`src/rtl/nibble_serial_adder_if.sv`:
```
// Request/response bundle for the digit-serial adder/subtractor.
// The master presents operands and consumes results; the slave is the adder.
interface nibble_serial_adder_if #(
    parameter int NIBBLES = 4
) ();
    localparam int W = 4 * NIBBLES;

    logic         in_valid;
    logic         in_ready;
    logic [W-1:0] a;
    logic [W-1:0] b;
    logic         cin;
    logic         op_sub;
    logic         out_valid;
    logic         out_ready;
    logic [W-1:0] result;
    logic         carry;
    logic         zero;
    logic         overflow;

    modport master (
        output in_valid, a, b, cin, op_sub, out_ready,
        input  in_ready, out_valid, result, carry, zero, overflow
    );

    modport slave (
        input  in_valid, a, b, cin, op_sub, out_ready,
        output in_ready, out_valid, result, carry, zero, overflow
    );
endinterface

```
`src/rtl/nibble_serial_adder.sv`:
```
// Digit-serial add/subtract: one 4-bit digit per cycle, LSB digit first,
// with a valid/ready request side and a valid/ready result side.
//
// state | meaning
// IDLE  | waiting for a request, in_ready high once out of reset
// RUN   | processing one digit per edge, carry held in r_c
// DONE  | result and flags held until out_ready
module nibble_serial_adder #(
    parameter int NIBBLES = 4
) (
    input  logic                  clk,
    input  logic                  rst_n,
    nibble_serial_adder_if.slave  bus
);
    localparam int W  = 4 * NIBBLES;
    localparam int CW = (NIBBLES > 1) ? $clog2(NIBBLES) : 1;

    typedef enum logic [1:0] {
        ST_IDLE = 2'd0,
        ST_RUN  = 2'd1,
        ST_DONE = 2'd2
    } state_t;

    state_t        r_state;
    logic [CW-1:0] r_cnt;
    logic          r_c;
    logic [W-1:0]  r_a;
    logic [W-1:0]  r_b;
    logic          r_sub;
    logic [W-1:0]  r_sum;
    logic          r_carry;
    logic          r_zero;
    logic          r_ovf;
    logic          r_in_ready;
    logic          r_out_valid;

    logic [CW+1:0] w_base;
    logic [4:0]    w_dsum;
    logic          w_last;
    logic [W-1:0]  w_final;

    assign w_base = {r_cnt, 2'b00};
    assign w_last = (r_cnt == CW'(NIBBLES - 1));
    assign w_dsum = {1'b0, r_a[w_base +: 4]} + {1'b0, r_b[w_base +: 4]} + {4'b0000, r_c};

    // Full result as it will look once the top digit lands; flags come from this.
    always_comb begin
        w_final = r_sum;
        w_final[W-1 -: 4] = w_dsum[3:0];
    end

    always_ff @(posedge clk) begin
        if (!rst_n) begin
            r_state     <= ST_IDLE;
            r_cnt       <= '0;
            r_c         <= 1'b0;
            r_a         <= '0;
            r_b         <= '0;
            r_sub       <= 1'b0;
            r_sum       <= '0;
            r_carry     <= 1'b0;
            r_zero      <= 1'b1;
            r_ovf       <= 1'b0;
            r_in_ready  <= 1'b0;
            r_out_valid <= 1'b0;
        end else begin
            case (r_state)
                ST_IDLE: begin
                    r_in_ready <= 1'b1;
                    if (bus.in_valid && r_in_ready) begin
                        // b is stored pre-inverted for subtract; carry-in doubles as borrow.
                        r_a        <= bus.a;
                        r_b        <= bus.op_sub ? ~bus.b : bus.b;
                        r_sub      <= bus.op_sub;
                        r_c        <= bus.cin ^ bus.op_sub;
                        r_cnt      <= '0;
                        r_in_ready <= 1'b0;
                        r_state    <= ST_RUN;
                    end
                end
                ST_RUN: begin
                    r_sum[w_base +: 4] <= w_dsum[3:0];
                    r_c                <= w_dsum[4];
                    r_cnt              <= r_cnt + CW'(1);
                    if (w_last) begin
                        r_carry     <= w_dsum[4] ^ r_sub;
                        r_zero      <= (w_final == '0);
                        r_ovf       <= (r_a[W-1] == r_b[W-1]) && (w_dsum[3] != r_a[W-1]);
                        r_out_valid <= 1'b1;
                        r_state     <= ST_DONE;
                    end
                end
                ST_DONE: begin
                    if (bus.out_ready) begin
                        r_out_valid <= 1'b0;
                        r_in_ready  <= 1'b1;
                        r_state     <= ST_IDLE;
                    end
                end
                default: begin
                    r_state     <= ST_IDLE;
                    r_in_ready  <= 1'b0;
                    r_out_valid <= 1'b0;
                end
            endcase
        end
    end

    assign bus.in_ready  = r_in_ready;
    assign bus.out_valid = r_out_valid;
    assign bus.result    = r_sum;
    assign bus.carry     = r_carry;
    assign bus.zero      = r_zero;
    assign bus.overflow  = r_ovf;
endmodule

```
`src/flat_wrapper.sv`:
```
// flat-port wrapper written by rule: the top's interface ports become plain ports
module nibble_serial_adder_flat 
#(
    parameter int NIBBLES = 4
)
  (clk, rst_n, bus_in_valid, bus_a, bus_b, bus_cin, bus_op_sub, bus_out_ready, bus_in_ready, bus_out_valid, bus_result, bus_carry, bus_zero, bus_overflow);
  nibble_serial_adder_if #(.NIBBLES(NIBBLES)) bus_i ();
  input  logic clk;
  input  logic rst_n;
  input wire logic [$bits(bus_i.in_valid)-1:0] bus_in_valid;
  input wire logic [$bits(bus_i.a)-1:0] bus_a;
  input wire logic [$bits(bus_i.b)-1:0] bus_b;
  input wire logic [$bits(bus_i.cin)-1:0] bus_cin;
  input wire logic [$bits(bus_i.op_sub)-1:0] bus_op_sub;
  input wire logic [$bits(bus_i.out_ready)-1:0] bus_out_ready;
  output wire logic [$bits(bus_i.in_ready)-1:0] bus_in_ready;
  output wire logic [$bits(bus_i.out_valid)-1:0] bus_out_valid;
  output wire logic [$bits(bus_i.result)-1:0] bus_result;
  output wire logic [$bits(bus_i.carry)-1:0] bus_carry;
  output wire logic [$bits(bus_i.zero)-1:0] bus_zero;
  output wire logic [$bits(bus_i.overflow)-1:0] bus_overflow;
  assign bus_i.in_valid = bus_in_valid;
  assign bus_i.a = bus_a;
  assign bus_i.b = bus_b;
  assign bus_i.cin = bus_cin;
  assign bus_i.op_sub = bus_op_sub;
  assign bus_i.out_ready = bus_out_ready;
  assign bus_in_ready = bus_i.in_ready;
  assign bus_out_valid = bus_i.out_valid;
  assign bus_result = bus_i.result;
  assign bus_carry = bus_i.carry;
  assign bus_zero = bus_i.zero;
  assign bus_overflow = bus_i.overflow;
  nibble_serial_adder #(.NIBBLES(NIBBLES)) u_core (.clk(clk), .rst_n(rst_n), .bus(bus_i));
endmodule
```
`config.mk`:
```
export PLATFORM = asap7
export DESIGN_NAME = nibble_serial_adder_flat
export DESIGN_NICKNAME = d
export VERILOG_FILES = /design/src/rtl/nibble_serial_adder_if.sv /design/src/rtl/nibble_serial_adder.sv /design/src/flat_wrapper.sv
export SDC_FILE = /design/constraint.sdc
export NUM_CORES = 1
export LEC_CHECK = 0
export ABC_AREA = 1
export ABC_CLOCK_PERIOD_IN_PS = 440
export BUFFER_PORTS_ARGS = -buffer_cell BUFx2_ASAP7_75t_R
export CAP_MARGIN = 20
export CORE_UTILIZATION = 52
export CORNER = TC
export DETAILED_ROUTE_END_ITERATION = 8
export GPL_TIMING_DRIVEN = 0
export PLACE_DENSITY = 0.79
export SYNTH_ARGS = -nofsm -noshare
export SYNTH_HDL_FRONTEND = slang
export SYNTH_SLANG_ARGS = --single-unit
```
`constraint.sdc`:
```
# times in ps, capacitances in fF
create_clock -name clk -period 440 [get_ports clk]
set_clock_uncertainty 20 [all_clocks]
set_input_delay 88 -clock clk [delete_from_list [all_inputs] [get_ports clk]]
set_output_delay 88 -clock clk [all_outputs]
set_load 2 [all_outputs]
```
==> results of run 1 <==
[worst min path at each step]
| stage | end | cells past startpoint |
|---|---|---|
| CTS | u_core.r_a[3] | 2 |
| global route | u_core.r_a[13] | 2 |
| detailed placement | u_core.bus.result[6] | 2 |
| finish | u_core.r_a[3] | 2 |
| global placement | u_core.bus.result[10] | 2 |
| floorplan | u_core.bus.out_valid | 2 |
[sequential cells by signal (all words and copies together), names as in the netlist]
name and flops:
u_core.r_c 1, u_core.bus.in_ready 1, u_core.r_state 2, u_core.bus.result 16
u_core.r_sub 1, u_core.bus.overflow 1, u_core.bus.carry 1, u_core.bus.zero 1
u_core.r_b 16, u_core.bus.out_valid 1, u_core.r_a 16, u_core.r_cnt 2
[critical path, delay by kind of cell, from the launching register on]
family,cells,cell delay [ps]
AOI/OAI and AO/OA,4,90
adders and majority gates,2,94
buffers and inverters,3,70
DFF,1,58
and+or+nand+nor,3,106
[area by class of cell]
type,instances,share of cell area
multi-input combinational,218,0.443
tap,68,0.0365
clock buffer,14,0.0228
buffer,17,0.0306
timing repair buffer,64,0.0891
sequential,59,0.317
inverter,71,0.0598
clock inverter,1,0.00134
[per-stage QoR]
stage	total power [mW]	area, sq um	worst slack (ps)
4_1_cts	0.371	54.2	-14.7
5_1_grt	0.382	54.3	-36.5
3_3_place_gp	0.273	52.2	-40.5
3_5_place_dp	0.274	52.2	-45.6
2_1_floorplan	0.258	46.1	-2.81
6_report	0.372	54.3	-17.3
[cell usage after synthesis (all sizes together)]
cell type and count:
AOI21 12, AO221 2, DFFHQN 59, AOI221 1
XOR2 17, AO22 5, NAND2 17, BUF 17
OR4 4, AND2 11, NOR2 23, OA211 9
FA 3, NAND3 1, OR3 6, XNOR2 1
OA21 85, AND4 1, AOI22 1, AO21 8
OAI21 8, AND3 3, INV 71
[cells by family (layout without fill, tap and decap cells)]
kind of cell / Yosys count / after routing / share of synthesized area
compound gates: 131 / 131 / 0.306
buf+inv: 88 / 167 / 0.107
simple gates: 66 / 66 / 0.138
flops: 59 / 59 / 0.374
xor+xnor: 18 / 18 / 0.0628
fa+ha+maj: 3 / 3 / 0.0133
[layer usage]
metal,vias to the layer above,part of all wire
M7,-,0
M6,0,0
M5,0,0.046
M4,44,0.087
M3,194,0.48
M2,1770,0.39
M1,1325,-
[what timing repair did]
item,in CTS,in global routing
endpoints found under the setup margin,2,6
setup buffers,7,1
gates cloned,0,0
hold buffers,0,0
pin swaps,6,1
gates resized for setup,2,3
[power by group]
part / total (mW) / leakage (nW) / internal (mW) / switching [mW]
Combinational: 0.0970 / 38.3 / 0.0498 / 0.0472
Sequential: 0.177 / 13.1 / 0.172 / 0.00482
Clock: 0.0984 / 1.41 / 0.0433 / 0.0550
Total: 0.372 / 52.8 / 0.265 / 0.107
==> metrics.txt, run 1 <==
routed len/inst 1.74 microns; Post-Syn Instances 365; P_leak 52.8 nW; CTS tree built; CTS H-tree depth 3; Synth Net Count 406; critical path data arrival time 486 ps; GRT overflow 0; VDD IR-drop max 0.00198 V; Final Slew Violations 0; Critical Path Source u_core.r_cnt[1]; CP Data Required Time 469 ps; Final setup viols 2; synth top area cells DFFHQNx1, OA21x2, INVx1, XOR2x2, NOR2x1; CTS Buf Count 9; crit path capture type flip-flop; Most Crowded Layer GR M2; vias per cell 6.51; RSZ-0062 raised after global routing yes; # DRC 0; global-route wire length before repair 1450 microns; area share of the largest cell type after synthesis 0.374; worst stage delay on the critical path 58 ps; Post-Syn Area 46.0 sq um; CP max stage cell DFFHQNx1; Yosys top cell by area DFFHQNx1; GPL Wtd Cong 0.543; die area 130 sq um; Initial Util 0.536; fin cells 512; M3 Resource Use GR 0.167; status finished with violations; FILL cells 467; min setup slack post-route -17.3 ps; HP Start bus_a[3]; DRT Pass-1 Iters 4; post-synthesis sequential area ratio 0.374; DR WL M4 77 microns; Max-Cap Viols 0; pin count of the biggest net entering global routing 11; failing checks setup timing; Setup crit end u_core.bus.zero; Yosys cell types 30; Avg Cell Area, Syn 0.126 sq um; Cells after DPL 489; M4 GRT Util 0.0271; CTS Sinks 59; Die X 11.4 microns; Crit Path Category reg -> reg; final hold violations 0; Sequential Area 17.2 sq um; Worst R2R Path Depth 12; Setup TNS -31.0 ps; CP Max Fanout 10; routed wl M3 423 microns; Routed Antenna Nets 0; DP HPWL 681 microns; most common cell after layout, fill and taps aside OA21x2; CTS root buffer BUFx2; CP Cell Sequence BUFx6f > INVx3 > OR3x1 > OA211x2 > FAx1 > OAI21x1 > AOI21x1 > FAx1 > INVx1 > OR4x1 > OR4x1 > OAI21x1; Final #Nets 481; Post-Route WL 890 microns; Slew HR 0.602; initial DRC count 50; core area 85.8 sq um; r2r setup slk -17 ps; Worst R2R End u_core.bus.zero; vias in the first global route 3157; Ys Warns 1; share of layout cells above drive strength 1 0.520; post-layout util 0.633; # rows 34; GRT M2 Usage 0.185; highest-count cells in the layout ignoring fill and taps OA21x2, BUFx2, INVx1; count of input and output buffers 56; Pwr Density 6850 nW/um^2; fin crit share 1.04; Hold Crit Class in -> reg; Tmin final 457 ps; gr usage total 0.0850; Worst-Skew Late Latency 62 ps; f_max 2190 MHz; area growth from synthesis to layout 18.1%; clock slew at reported path FFs 30 ps; DR vias 3333; Hold Worst Slack 24.1 ps; Reg2Reg Launch Point u_core.r_cnt[1]; #FFs+latches synth 59; ant diodes 0; area of the multi-input gates 24.1 sq um; measured slew at the worst slew-check pin 127 ps; IO Count 59; startpoint types flip-flop; M2 wire length 346 microns; die height 11.4 microns; clock buffer depth 2
Power figures use the tool's default switching activity.
==> inputs of run 2 (changes only) <==
--- a/config.mk
+++ b/config.mk
@@ -14,6 +14,7 @@
 export DETAILED_ROUTE_END_ITERATION = 8
 export GPL_TIMING_DRIVEN = 0
 export PLACE_DENSITY = 0.79
+export RECOVER_POWER = 50
 export SYNTH_ARGS = -nofsm -noshare
 export SYNTH_HDL_FRONTEND = slang
 export SYNTH_SLANG_ARGS = --single-unit
==> metrics.txt, run 2 (synthesis results as in run 1) <==
Setup TNS -32.3 ps (was -31.0 ps); vias per cell 6.56 (was 6.51); CTS Buf Count 9 (unchanged); CTS H-tree depth 3 (unchanged); core area 85.8 sq um (unchanged); hold path depth 2 (unchanged); r2r setup slk -18 ps (was -17 ps); critical path's top delay family simple AND/OR/NAND/NOR gates (unchanged); total power 372 uW (about the same); Tmin final 458 ps (was 457 ps); Pwr Density 6860 nW/um^2 (was 6850 nW/um^2); CP max stage cell DFFHQNx1 (unchanged); Initial Util 0.536 (unchanged); count of input and output buffers 56 (unchanged); DP HPWL 681 microns (unchanged); CTS Sinks 59 (unchanged); CP Cell Sequence BUFx6f > INVx3 > OR3x1 > OA211x2 > FAx1 > OAI21x1 > AOI21x1 > FAx1 > INVx1 > OR4x1 > OR4x1 > OAI21x1 (unchanged); min setup slack post-route -18.2 ps (was -17.3 ps); initial DRC count 59 (was 50); Post-Route WL 888 microns (was 890 microns); Reg2Reg Launch Point u_core.r_cnt[1] (unchanged); Worst R2R End u_core.bus.zero (unchanged); # DRC 0 (unchanged); DR vias 3361 (was 3333); die area 130 sq um (unchanged); DRT Pass-1 Iters 3 (was 4); Worst Hold End u_core.r_a[3] (unchanged); routed len/inst 1.73 microns (was 1.74 microns); die height 11.4 microns (unchanged); Final setup viols 2 (unchanged); GRT overflow 0 (unchanged); f_max 2180 MHz (was 2190 MHz); share of layout cells above drive strength 1 0.518 (was 0.520); CP Data Required Time 468 ps (was 469 ps); Max-Cap Viols 0 (unchanged); P_leak 52.5 nW (was 52.8 nW); measured slew at the worst slew-check pin 123 ps (was 127 ps); placed inst area 52.2 sq um (unchanged); HP Start bus_a[3] (unchanged); CP Max Fanout 10 (unchanged); pin count of the biggest net entering global routing 11 (unchanged); vias in the first global route 3157 (unchanged); Routed Antenna Nets 0 (unchanged); WP buf/inv 3 (unchanged); VDD IR-drop max 0.00198 V (about the same); FILL cells 467 (unchanged); fin crit share 1.04 (about the same); crit path capture type flip-flop (unchanged); GPL Wtd Cong 0.543 (unchanged); # rows 34 (unchanged); Crit Path Category reg -> reg (unchanged); clock buffer depth 2 (unchanged); critical path data arrival time 486 ps (about the same); final instance area 54.2 sq um (was 54.3 sq um); most common cell after layout, fill and taps aside OA21x2 (unchanged); CTS tree built (unchanged); status finished with violations (unchanged); clock slew at reported path FFs 30 ps (about the same); Die X 11.4 microns (unchanged); failing checks setup timing (unchanged); final hold violations 0 (unchanged); Final #Nets 481 (unchanged); startpoint types flip-flop (unchanged); Slew HR 0.616 (was 0.602); Worst-Skew Late Latency 61 ps (was 62 ps); highest-count cells in the layout ignoring fill and taps OA21x2, BUFx2, INVx1 (unchanged); RSZ-0062 raised after global routing yes (unchanged); gr usage total 0.0850 (unchanged); global-route wire length before repair 1450 microns (unchanged); ant diodes 0 (unchanged); hold-fix buffer count after cts 0 (unchanged); area growth from synthesis to layout 17.9% (was 18.1%); Worst R2R Path Depth 12 (unchanged); worst stage delay on the critical path 58 ps (about the same); IO Count 59 (unchanged); Final Slew Violations 0 (unchanged); CTS root buffer BUFx2 (unchanged); Hold Crit Class in -> reg (unchanged)
==> run 2: cell count changes in the layout (fill, tap and decap cells not counted) <==
cell    change
AND2x2      +2
AND2x4      -2
INVx1       +1
INVx2       -1
==> run 2: final cells by class <==
class	instances	area (sq um)	area share
Clock inverter	1	0.0729	0.00135
Inverter	71	3.24	0.0597
Buffer	17	1.66	0.0307
Multi-Input combinational cell	218	24.0	0.442
Timing Repair Buffer	64	4.84	0.0893
Tap cell	68	1.98	0.0366
Sequential cell	59	17.2	0.317
Clock buffer	14	1.24	0.0229
==> run 2: power breakdown <==
group	total [mW]	leakage, nW	switching, mW	internal, mW
Combinational	0.0966	38.0	0.0469	0.0497
Clock	0.0983	1.41	0.0550	0.0433
Sequential	0.177	13.1	0.00482	0.172
Total	0.372	52.5	0.107	0.265
==> run 2: how the worst max path moves through the flow <==
stage / from / to / slack [ps] / cells past startpoint
after global routing: u_core.r_cnt[0] / u_core.bus.zero / -37 / 13
after floorplan: u_core.r_cnt[0] / u_core.bus.zero / -3 / 12
after global placement: u_core.r_cnt[0] / u_core.bus.zero / -41 / 11
final: u_core.r_cnt[1] / u_core.bus.zero / -18 / 12
after detailed placement: u_core.r_cnt[0] / u_core.bus.zero / -46 / 11
after CTS: u_core.r_cnt[0] / u_core.bus.zero / -15 / 13
==> run 2: stage by stage <==
step | hold WS [ps] | setup WS (ps) | util | std cells
3_5_place_dp | 46.1 | -45.6 | 0.609 | 489
5_1_grt | 20.1 | -36.5 | 0.632 | 512
4_1_cts | 24.2 | -14.7 | 0.632 | 511
2_1_floorplan | 44.3 | -2.81 | - | 365
6_report | 24.5 | -18.2 | 0.632 | 512
3_3_place_gp | 46.0 | -40.5 | 0.609 | 489
==> run 2: layer usage <==
metal  routed length, microns  track usage  up-vias  part of all wire
M6                          1            0        0            0.0011
M2                        343        0.185     1795              0.39
M7                          0            0        -                 0
M4                         81       0.0271       40             0.091
M1                          -            -     1325                 -
M5                         40       0.0364        2             0.045
M3                        422        0.167      199              0.48
==> run 2: what timing repair did <==
item | in CTS | in global routing
resized for setup | 2 | 3
setup buffers | 7 | 1
pin swaps | 6 | 1
setup endpoints to repair | 2 | 6
==> inputs of run 3 (changes only) <==
--- a/config.mk
+++ b/config.mk
@@ -5,15 +5,15 @@
 export SDC_FILE = /design/constraint.sdc
 export NUM_CORES = 1
 export LEC_CHECK = 0
-export ABC_AREA = 1
+export ABC_AREA = 0
 export ABC_CLOCK_PERIOD_IN_PS = 440
 export BUFFER_PORTS_ARGS = -buffer_cell BUFx2_ASAP7_75t_R
 export CAP_MARGIN = 20
-export CORE_UTILIZATION = 52
+export CORE_UTILIZATION = 51
 export CORNER = TC
 export DETAILED_ROUTE_END_ITERATION = 8
 export GPL_TIMING_DRIVEN = 0
-export PLACE_DENSITY = 0.79
+export PLACE_DENSITY = 0.78
 export RECOVER_POWER = 50
 export SYNTH_ARGS = -nofsm -noshare
 export SYNTH_HDL_FRONTEND = slang
==> metrics.txt, run 3 <==
Hold Worst Slack 32.3 ps (was 24.5 ps); routed len/inst 1.73 microns (about the same); post-synthesis async set-or-reset flop share 0 (unchanged); critical path data arrival time 526 ps (was 486 ps); ant diodes 0 (unchanged); Worst-Skew Late Latency 62 ps (was 61 ps); Final setup viols 7 (was 2); area share of and/or/nand/nor cells after synthesis 0.192 (was 0.138); Yosys top cell by area DFFHQNx1 (unchanged); worst stage delay on the critical path 69 ps (was 58 ps); DP HPWL 639 microns (was 681 microns); Slew HR 0.591 (was 0.616); post-layout util 0.626 (was 0.632); Final Slew Violations 0 (unchanged); Die X 11.3 microns (was 11.4 microns); #FFs+latches synth 59 (unchanged); DRT Pass-1 Iters 3 (unchanged); fin crit share 1.10 (was 1.04); pin count of the biggest net entering global routing 11 (unchanged); CTS Buf Count 9 (unchanged); # DRC 0 (unchanged); clock buffer depth 2 (unchanged); critical path's top delay family compound AO/OA/AOI/OAI gates (was simple AND/OR/NAND/NOR gates); GPL Wtd Cong 0.563 (was 0.543); Avg Cell Area, Syn 0.131 sq um (was 0.126 sq um); Ys Warns 1 (unchanged); Tmin final 485 ps (was 458 ps); Synth Net Count 376 (was 406); top post-synthesis cells by count DFFHQNx1, OA211x2, NAND2x1 (was OA21x2, INVx1, DFFHQNx1); final hold violations 0 (unchanged); Most used DFF post-synth DFFHQNx1 (unchanged); min setup slack post-route -45.5 ps (was -18.2 ps); total power 386 uW (was 372 uW); f_max 2060 MHz (was 2180 MHz); clock slew at reported path FFs 30 ps (about the same); routed wl M3 414 microns (was 422 microns); area growth from synthesis to layout 21.4% (was 17.9%); area share of fa/ha/maj cells after synthesis 0.0170 (was 0.0133); vias in the first global route 3079 (was 3157); DR vias 3197 (was 3361); status finished with violations (unchanged); xor and xnor area share after synthesis 0.0740 (was 0.0628); gr usage total 0.0865 (was 0.0850); placed inst area 50.2 sq um (was 52.2 sq um); Post-Syn Instances 335 (was 365); Initial Util 0.516 (was 0.536); WP buf/inv 5 (was 3); Hold Crit Class in -> reg (unchanged); Top Metal Used M5 (was M6); largest family of logic cells by synthesized area compound AO/OA/AOI/OAI gates (unchanged); most common cell after layout, fill and taps aside BUFx2 (was OA21x2); share of layout cells above drive strength 1 0.522 (was 0.518); Final #Nets 459 (was 481); post-synthesis compound-gate area fraction 0.236 (was 0.306); final instance area 53.1 sq um (was 54.2 sq um); CP Cell Sequence BUFx6f > BUFx12f > AND2x4 > AO21x1 > OR2x2 > OA21x2 > FAx1 > INVx1 > AO21x1 > OAI21x1 > MAJx2 > FAx1 > BUFx3 > INVx1 > AND3x1 > OR3x1 > OA211x2 (was BUFx6f > INVx3 > OR3x1 > OA211x2 > FAx1 > OAI21x1 > AOI21x1 > FAx1 > INVx1 > OR4x1 > OR4x1 > OAI21x1); CTS root buffer BUFx2 (unchanged); highest-count cells in the layout ignoring fill and taps BUFx2, OA211x2, DFFHQNx1 (was OA21x2, BUFx2, INVx1); DR WL M4 85 microns (was 81 microns); measured slew at the worst slew-check pin 131 ps (was 123 ps); Yosys cell types 27 (was 30); post-synthesis sequential area ratio 0.393 (was 0.374); synth top area cells DFFHQNx1, OA211x2, NAND2x1, XOR2x2, INVx1 (was DFFHQNx1, OA21x2, INVx1, XOR2x2, NOR2x1); area share of the largest cell type after synthesis 0.393 (was 0.374); IO Count 59 (unchanged); dpl ws -88.2 ps (was -45.6 ps); Setup TNS -173 ps (was -32.3 ps); count of input and output buffers 57 (was 56); Crit Path Category reg -> reg (unchanged); CTS H-tree depth 3 (unchanged); # rows 34 (unchanged); global-route wire length before repair 1370 microns (was 1450 microns); failing checks setup timing (unchanged); Cells after DPL 460 (was 489); hold-fix buffer count after cts 0 (unchanged); Max-Cap Viols 0 (unchanged); fin cells 491 (was 512); startpoint types flip-flop (unchanged); GRT overflow 0 (unchanged); CP Max Fanout 5 (was 10); die height 11.3 microns (was 11.4 microns); CTS tree built (unchanged); core area 84.8 sq um (was 85.8 sq um); CTS Sinks 59 (unchanged); VDD IR-drop max 0.00185 V (was 0.00198 V); Pwr Density 7270 nW/um^2 (was 6860 nW/um^2); vias per cell 6.51 (was 6.56); CP Data Required Time 480 ps (was 468 ps); initial DRC count 62 (was 59); CP max stage cell DFFHQNx1 (unchanged); Post-Syn Area 43.7 sq um (was 46.0 sq um); Routed Antenna Nets 0 (unchanged); crit path capture type flip-flop (unchanged); M2 wire length 317 microns (was 343 microns); RSZ-0062 raised after global routing yes (unchanged); die area 127 sq um (was 130 sq um); Post-Route WL 849 microns (was 888 microns); P_leak 51.3 nW (was 52.5 nW)
==> run 3: changes by cell type after synthesis, moves of 4 or more <==
cell,change
AND2x4,-4
AND3x1,+8
AO21x1,+7
AO21x2,+4
AO22x1,-5
AOI21x1,-10
BUFx3,+4
INVx1,-30
NAND2x1,+34
NOR2x1,-12
OA211x2,+50
OA21x2,-76
OR2x2,+6
==> run 3: path summary, 6_finish.rpt <==
| check | start | to | cells past startpoint | slack (ps) |
|---|---|---|---|---|
| max | u_core.r_cnt[0] | u_core.bus.overflow | 17 | -45 |
| min | bus_out_ready | u_core.r_state[1] | 3 | 32 |
| max reg2reg | u_core.r_cnt[0] | u_core.bus.overflow | 17 | -45 |
| min reg2reg | u_core.bus.zero | u_core.bus.zero | 2 | 50 |
==> run 3: timing repair <==
action,CTS,global route
pin swaps,4,4
gates resized for setup,1,2
setup buffers,11,4
endpoints found under the setup margin,12,8
==> run 3: power breakdown <==
group	total [mW]	switching (mW)	internal [mW]
clock	0.110	0.0559	0.0540
sequential	0.179	0.00758	0.172
combinational	0.0972	0.0445	0.0527
total	0.386	0.108	0.278
==> run 3: area by class of cell <==
| class | count | area (sq um) |
|---|---|---|
| plain buffers | 24 | 2.27 |
| flip-flops and latches | 59 | 17.2 |
| clock buffers | 16 | 1.52 |
| repair buffers | 72 | 5.53 |
| fillers | 475 | 31.7 |
| well taps | 68 | 1.98 |
| inverters | 40 | 1.81 |
| multi-input cells | 212 | 22.8 |
==> run 3: per-layer routing <==
metal / vias up / global-route usage
M3: 173 / 0.174
M2: 1696 / 0.186
M4: 44 / 0.0313
M6: 0 / 0
M5: 0 / 0.0322
M7: - / 0
M1: 1284 / -
==> run 3: kinds of logic (layout without fill, tap and decap cells) <==
| logic type | count (synthesis) | count (layout) |
|---|---|---|
| AOI/OAI and AO/OA | 94 | 94 |
| xor gates and xnor gates | 20 | 20 |
| adders and majority gates | 4 | 4 |
| buffers and inverters | 64 | 152 |
| DFF | 59 | 59 |
| and+or+nand+nor | 94 | 94 |
==> run 3: worst min-delay path, cell delays in order <==
cell	delay (ps)
BUFx2	16
OR3x1	18
AOI21x1	9
